File: src/rtl/register_file_sb.sv
// Register file with write-to-read bypass, busy scoreboard and post-reset clear sequencer.
// Register 0 can optionally be hardwired to zero.
module register_file_sb #(
    parameter int DataWidth  = 16,
    parameter int SelectSize = 3,
    parameter int ZeroReg    = 0
) (
    input  logic                  Clk,
    input  logic                  Reset,
    input  logic                  REG_WE,
    input  logic [SelectSize-1:0] REG_Dst,
    input  logic [DataWidth-1:0]  DIn,
    input  logic [SelectSize-1:0] REG_Src1,
    input  logic [SelectSize-1:0] REG_Src2,
    input  logic                  REG_Claim,
    input  logic [SelectSize-1:0] REG_ClaimSel,
    output logic [DataWidth-1:0]  SRC1,
    output logic [DataWidth-1:0]  SRC2,
    output logic                  Src1_Busy,
    output logic                  Src2_Busy,
    output logic                  Ready
);

    localparam int Depth = 1 << SelectSize;
    localparam logic [SelectSize-1:0] LastIdx = SelectSize'(Depth - 1);

    // state | meaning
    // CLEAR | zeroing reg[cnt_q], one register per edge
    // RUN   | normal operation: writes, claims, reads
    typedef enum logic {CLEAR, RUN} state_t;

    state_t                  state_q, state_d;
    logic [SelectSize-1:0]   cnt_q, cnt_d;
    logic [Depth-1:0]        busy_q, busy_d;
    logic [DataWidth-1:0]    regs_q [Depth];

    logic                    wr_en;
    logic [SelectSize-1:0]   wr_addr;
    logic [DataWidth-1:0]    wr_data;
    logic                    run_wr;
    logic                    run_claim;
    logic                    byp1, byp2;
    logic                    zero1, zero2;

    assign Ready = (state_q == RUN);

    // Writes and claims aimed at a hardwired-zero register 0 are dropped here.
    assign run_wr    = Ready && !REG_WE && !((ZeroReg != 0) && (REG_Dst == '0));
    assign run_claim = Ready && REG_Claim && !((ZeroReg != 0) && (REG_ClaimSel == '0));

    always_comb begin
        state_d = state_q;
        cnt_d   = cnt_q;
        busy_d  = busy_q;
        wr_en   = 1'b0;
        wr_addr = REG_Dst;
        wr_data = DIn;
        if (Reset) begin
            state_d = CLEAR;
            cnt_d   = '0;
            busy_d  = '0;
        end else if (state_q == CLEAR) begin
            wr_en   = 1'b1;
            wr_addr = cnt_q;
            wr_data = '0;
            cnt_d   = cnt_q + SelectSize'(1);
            if (cnt_q == LastIdx) begin
                state_d = RUN;
            end
        end else begin
            wr_en = run_wr;
            if (run_wr) begin
                busy_d[REG_Dst] = 1'b0;
            end
            // Claim after write: a new producer outranks the value landing now.
            if (run_claim) begin
                busy_d[REG_ClaimSel] = 1'b1;
            end
        end
    end

    always_ff @(posedge Clk) begin
        state_q <= state_d;
        cnt_q   <= cnt_d;
        busy_q  <= busy_d;
    end

    always_ff @(posedge Clk) begin
        if (wr_en) begin
            regs_q[wr_addr] <= wr_data;
        end
    end

    assign zero1 = (ZeroReg != 0) && (REG_Src1 == '0);
    assign zero2 = (ZeroReg != 0) && (REG_Src2 == '0);
    assign byp1  = !REG_WE && (REG_Dst == REG_Src1);
    assign byp2  = !REG_WE && (REG_Dst == REG_Src2);

    always_comb begin
        SRC1      = '0;
        SRC2      = '0;
        Src1_Busy = 1'b0;
        Src2_Busy = 1'b0;
        if (Ready) begin
            if (!zero1) begin
                SRC1      = byp1 ? DIn : regs_q[REG_Src1];
                Src1_Busy = busy_q[REG_Src1] && !byp1;
            end
            if (!zero2) begin
                SRC2      = byp2 ? DIn : regs_q[REG_Src2];
                Src2_Busy = busy_q[REG_Src2] && !byp2;
            end
        end
    end

endmodule

File: config.mk
export PLATFORM = asap7
export DESIGN_NAME = register_file_sb
export DESIGN_NICKNAME = d
export VERILOG_FILES = /design/src/rtl/register_file_sb.sv
export SDC_FILE = /design/constraint.sdc
export NUM_CORES = 1
export LEC_CHECK = 0
export BUFFER_PORTS_ARGS = -buffer_cell BUFx4_ASAP7_75t_R
export CAP_MARGIN = 20
export CORE_MARGIN = 1
export CORE_UTILIZATION = 55
export CORNER = WC
export DETAILED_ROUTE_END_ITERATION = 8
export GPL_TIMING_DRIVEN = 0
export PLACE_DENSITY = 0.76
export SLEW_MARGIN = 20
export SYNTH_ARGS = -nofsm -noshare
export SYNTH_HDL_FRONTEND = slang
export SYNTH_SLANG_ARGS = --single-unit
File: constraint.sdc
# times in ps, capacitances in fF
create_clock -name Clk -period 1305 [get_ports Clk]
set_input_delay 261 -clock Clk [delete_from_list [all_inputs] [get_ports Clk]]
set_output_delay 261 -clock Clk [all_outputs]
set_load 1 [all_outputs]
==> results of run 1 <==
area by class of cell:
type / instances / area (um^2)
fill: 1252 / 83.0
multi-input combinational: 700 / 71.2
tap: 110 / 3.21
clock buffer: 23 / 4.52
clock inverter: 9 / 1.08
buffer: 78 / 7.67
timing repair buffer: 61 / 6.23
inverter: 81 / 3.59
sequential: 140 / 40.8
registers in the layout, indices dropped and copies added, names as in the netlist:
signal and count:
Ready 1, busy_q 8, cnt_q 3, regs_q 128
kinds of logic after synthesis:
logic type / count (synthesis)
and+or+nand+nor: 355
AOI/OAI and AO/OA: 338
buffers and inverters: 159
DFF: 140
xor gates and xnor gates: 7
cell usage in the layout, fill, tap and decap left out:
master          n
AO22x1          9
DFFHQNx1      140
AO22x2         21
AOI22x1         5
BUFx3          18
INVx2           1
OAI21x1         2
INVx3           4
BUFx2          37
BUFx10         18
INVx5           3
BUFx4          62
INVx6           2
AOI21x1         7
BUFx12f         1
AO21x2          3
AO32x1          2
AO211x2         6
AND3x1          3
BUFx6f         18
OR3x1          13
CKINVDCx5p33    1
OA211x2       128
AND2x2         36
OA21x2        132
NAND2x1       256
XNOR2x2         1
AO21x1         23
OR4x1          35
OR2x2           1
NOR2x1          9
BUFx24          1
XOR2x2          6
NOR3x1          2
INVx1          79
BUFx4f          7
per-stage QoR:
step | utilization, % | worst slack [ps] | power [mW] | std cells
after floorplan | - | 513 | 0.276 | 999
after CTS | 62.5 | 414 | 0.393 | 1202
after detailed placement | 60.0 | 414 | 0.292 | 1170
after global placement | 60.0 | 414 | 0.291 | 1170
final | 62.5 | 404 | 0.395 | 1202
after global routing | 62.5 | 401 | 0.404 | 1202
worst reg2reg max path, stage delays in order (launching register included):
cell and delay, ps:
DFFHQNx1 81, BUFx6f 39, BUFx3 46, NAND2x1 71, BUFx2 78, AND2x2 74
OA21x2 47
power breakdown:
group | leakage, nW | internal [mW] | switching [mW]
registers | 444 | 0.150 | 0.0278
logic | 1200 | 0.0670 | 0.0453
clock network | 107 | 0.0592 | 0.0436
total | 1750 | 0.276 | 0.117
path summary, 6_finish.rpt:
path / start / end / cells after the start
min: regs_q[5][2]$_DFFE_PP_ / regs_q[5][2]$_DFFE_PP_ / 2
min reg2reg: regs_q[5][2]$_DFFE_PP_ / regs_q[5][2]$_DFFE_PP_ / 2
max reg2reg: Ready$_SDFF_PP0_ / regs_q[6][7]$_DFFE_PP_ / 6
max: REG_Src2[2] / SRC2[5] / 8
per-layer routing:
layer  routed length [um]  vias to the layer above  part of all wire (%)
M7                      0                        -                     0
M6                     12                        0                  0.35
M5                     58                        6                   1.7
M4                    474                       81                    14
M3                   1680                      789                    49
M2                   1210                     5443                    35
M1                      -                     3608                     -
==> flow_summary.toml, run 1 <==
[status]
outcome = "complete, no violations"

[synth]
synth_comb_area_leader = "compound AO/OA/AOI/OAI gates"
avgSynthCellArea_um2 = 0.123
synth_fa_ha_area_share_pct = 0
ys_seq_area_share_pct = 33.1
synthTopCellsByArea = "DFFHQNx1 33%, NAND2x1 18%, OA211x2 12%"
synth-xor-area-share_pct = 0.911
synthFlopType = "DFFHQNx1"
synth_most_common_cell = "NAND2x1"
synth_compound_area_share_pct = 31.1
synthTopCellsByCount = "256 x NAND2x1, 140 x DFFHQNx1, 132 x OA21x2"
synthCells = 999
async_flop_share_pct = 0
synth_warnings = 1
synth-simple-area-share_pct = 25.7
synth_area_leader_cell = "DFFHQNx1"
syn-cell-area_um2 = 123
ys_ff_latch = 140
synthDominantCellAreaShare_pct = 33.1
synth_fp_nets = 1031
synth.distinct_cells = 30

[critical_path]
critPathKind = "in2out"
endpoint_kind = "output pin"
required_ps = 1044
path_buf_inv = 4
r2r_slack_ps = 847
critPathMaxStageDelay_ps = 68
crit_arrival_ps = 640
crit_fanout = 10
path_cells = "BUFx4 > INVx1 > AND2x2 > BUFx2 > OA211x2 > OR4x1 > AO22x2 > BUFx4"
slowest_stage = "OR4x1"
crit_path_frequent_cell = "BUFx4"
critPathTopFamily = "buffers and inverters"
critPathLaunchType = "primary input"

[grt]
gr-usage-all-layers_pct = 14.4
grt_pass1_wl_um = 5000
use_m4_pct = 4.62
busiest_layer = "M2"
grt_pass1_vias = 8763
grt_overflow_total = 0
grtUsagem3_pct = 29.6
m2_usage_pct = 33.0
grt_start_max_net_pins = 17

[die]
rows = 55
initial_core_util_pct = 55.7
die-height_um = 17.0
die_w_um = 17.0
core_area_um2 = 221
pin_count = 67
fp.dieArea_um2 = 288

[sta]
fmax_mhz = 1110
tightest_slew_ps = 119
timing.hold.ws_ps = 97.6
skew_ps = 8.12
maxSlewViolCount = 0
hold_viol = 0
finalCritPeriodShare_pct = 69.1
finalSetupTns_ps = 0
post-route-min-period_ps = 901
slew-limit-headroom_pct = 62.9
rsz0062_at_grt = "false"
setup_violations = 0

[cells_and_area]
fin_area_um2 = 138
fin_nets = 1111
diodes = 0
area_growth_pct = 12.2
drive_gt1_share_pct = 46.4

[route]
drt_iter0_markers = 293
vias = 9927
wl_per_cell_um = 2.86
dr.pass1.iters = 4
routed_via_density = 8.26
ant_nets = 0
drc = 0
routed_wl_um = 3430

[clock_tree]
cts_root_buffer = "BUFx4"
cts.hold.buffers_added = 0
numCtsBuffers = 17
cts.clk_slew.worst_paths_ps = 26
clk_latency_ps = 127
cts_buffer_depth = 2
cts_tree = "done"
cts_resized = 0
postCtsSetupRepairBufs = 0
cts.sinks = 140
htree_levels = 4

[run]
maxCapViolations = 0

[pwr]
power.density_mw_per_mm2 = 2850
peakVddDrop_uv = 935
leakage_nw = 1750

[place]
port_buffers = 61
gp_congestion = 0.645
placed_cell_area_um2 = 133
dp_hpwl_um = 2480

[worst_hold_path]
hold_path_class = "reg2reg"
No activity file was read; power rests on OpenSTA's default activity.
==> run 2: changes to the inputs <==
Settings changed: ABC_AREA from default to 1, PLACE_DENSITY 0.76 to 0.75.
Clock period 1305 ps to 864 ps, I/O delays scaled along.
==> flow_summary.toml, run 2 <==
[critical_path]
critPathLaunchType = "primary input"
path_cells = "BUFx2 > INVx1 > OAI21x1 > NOR2x1 > AOI21x1 > BUFx3 > INVx1 > AOI21x1 > BUFx4"
critPathKind = "in2out"
slowest_stage = "INVx1"
path_buf_inv = 5
required_ps = 691
crit_fanout = 10
critPathMaxStageDelay_ps = 95
r2r_slack_ps = 348
r2r-start = "Ready$_SDFF_PP0_"
crit_arrival_ps = 603
critPathTopFamily = "buffers and inverters"
endpoint_kind = "output pin"
worstReg2RegEnd = "regs_q[6][3]$_DFFE_PP_"
r2r_cells = 8

[place]
port_buffers = 61
gp_congestion = 0.631
dp.cells = 1495
dp_hpwl_um = 3190

[synth]
ys_seq_area_share_pct = 26.6
synthTopCellsByArea = "OAI21x1 29%, DFFHQNx1 27%, AOI21x1 9.7%"
synth_warnings = 1
synth.distinct_cells = 25
async_flop_share_pct = 0
avgSynthCellArea_um2 = 0.117
synthFlopType = "DFFHQNx1"
synthTopCellsByCount = "382 x OAI21x1, 172 x INVx1, 140 x DFFHQNx1, 140 x NOR2x1, 128 x AOI21x1"
ys_ff_latch = 140
synthDominantCellAreaShare_pct = 29.0
synthCells = 1312
syn-cell-area_um2 = 153
synth_area_leader_cell = "OAI21x1"
synth_fp_nets = 1344
synth_most_common_cell = "OAI21x1"

[clock_tree]
htree_levels = 4
cts.hold.buffers_added = 0
cts_resized = 0
numCtsBuffers = 17
cts.sinks = 140
cts_buffer_depth = 2
cts_root_buffer = "BUFx4"
cts_tree = "done"
clk_latency_ps = 126
cts.clk_slew.worst_paths_ps = 23
postCtsSetupRepairBufs = 0

[sta]
rsz0062_at_grt = "false"
tightest_slew_ps = 197
hold_viol = 0
finalCritPeriodShare_pct = 89.8
maxSlewViolCount = 0
post-route-min-period_ps = 776
skew_ps = 8.88
finalSetupTns_ps = 0
fmax_mhz = 1290
slew-limit-headroom_pct = 38.6
setup_violations = 0

[cells_and_area]
layout_common_cells = "382 x OAI21x1, 172 x INVx1, 140 x DFFHQNx1, 140 x NOR2x1, 128 x AOI21x1"
stdcell_count = 1526
drive_gt1_share_pct = 18.4
reg_top3 = "regs_q x128, busy_q x8, cnt_q x3"
diodes = 0
mostFrequentLayoutCell = "OAI21x1"
fillCellCount = 1552
fin_nets = 1424
largest_reg_flops = 128
largest_register = "regs_q"
multiInputGateArea_um2 = 96.4
final_util_pct = 62.1
seq_area_um2 = 40.8
area_growth_pct = 10.9

[die]
initial_core_util_pct = 56.0
pin_count = 67
rows = 61
die_w_um = 18.7
die-height_um = 18.7
core_area_um2 = 274
fp.dieArea_um2 = 350

[pwr]
power.density_mw_per_mm2 = 3910
leakage_nw = 2000
peakVddDrop_uv = 2840

[route]
dr.pass1.iters = 4
routed_via_density = 7.82
drt_iter0_markers = 190
drc = 0
routed_wl_um = 4100
vias = 11900
wl_m2_um = 1530
route.m3.wl_um = 2040
ant_nets = 0
wl_m4_um = 445
wl_per_cell_um = 2.69

[status]
outcome = "complete, no violations"

[worst_hold_path]
hold_path_class = "in2reg"
timing.hold.worst.start = "Reset"
whs_endpoint = "cnt_q[1]$_SDFFE_PP0N_"
hold_depth = 3

[grt]
grt_start_max_net_pins = 17
gr-usage-all-layers_pct = 14.4
grt_pass1_vias = 10600
grt_pass1_wl_um = 6080
grt_overflow_total = 0

[run]
maxCapViolations = 0
-- run 2: changes by cell type in the layout (fill, tap and decap cells not counted), sizes merged, moves of 27 or more --
cell,previous run,this run
AND2,36,9
AO22,30,0
AOI21,7,128
INV,89,180
NAND2,256,130
NOR2,9,141
OA21,132,37
OA211,128,1
OAI21,2,382
OR4,35,0
-- run 2: logic make-up (layout without fill, tap and decap cells) --
kind of cell	after synthesis	after routing	share of synthesized area [%]
buf+inv	271	363	10.6
compound gates	591	591	43.8
simple gates	302	302	18.2
flops	140	140	26.6
xor+xnor	8	8	0.836
-- run 2: worst max-delay path by stage --
stage / from / endpoint / slack, ps / cells after the start
floorplan: REG_Src1[0] / Src1_Busy / 227 / 8
global placement: REG_Src2[2] / SRC2[8] / 102 / 8
detailed placement: REG_Src2[0] / Src2_Busy / 99 / 9
CTS: REG_Src2[0] / Src2_Busy / 98 / 9
global route: REG_Src2[0] / Src2_Busy / 78 / 9
finish: REG_Src2[0] / Src2_Busy / 88 / 9
-- run 2: final cells by class --
type                       instances  area share (%)
buffer                            96            4.94
clock buffer                      26            3.73
clock inverter                     5           0.317
inverter                         175            4.59
multi-input combinational        901            56.7
sequential                       140            24.0
tap                              122            2.09
timing repair buffer              61            3.66
-- run 2: power by group --
group          internal, mW  switching [mW]  total, mW
Sequential            0.222          0.0339      0.256
Clock                 0.126          0.0676      0.194
Combinational        0.0786           0.135      0.215
-- run 2: routing by layer --
layer  track usage (%)  share of wire, %  up-vias
M5                2.41               2.2        2
M7                   0                 0        -
M4                3.22                11      109
M1                   -                 -     4449
M3                30.0                50      811
M6                   0             0.024        0
M2                34.4                37     6558
-- run 2: stage by stage --
stage | power [mW] | worst slack, ps | area [um^2] | hold slack, ps
final | 0.665 | 88.0 | 170 | 84.7
after global routing | 0.682 | 77.9 | 170 | 82.2
after CTS | 0.663 | 97.7 | 170 | 82.7
after detailed placement | 0.473 | 99.3 | 163 | 95.0
after global placement | 0.470 | 102 | 163 | 94.8
after floorplan | 0.443 | 227 | 153 | 91.8
-- run 2: worst reg2reg max path, stage by stage (launching register included) --
cell and delay (ps):
DFFHQNx1 81, BUFx6f 38, INVx6 20, NOR2x2 54, NAND2x2 35, NAND3x1 102
BUFx2 108, OAI21x1 34, OAI21x1 16
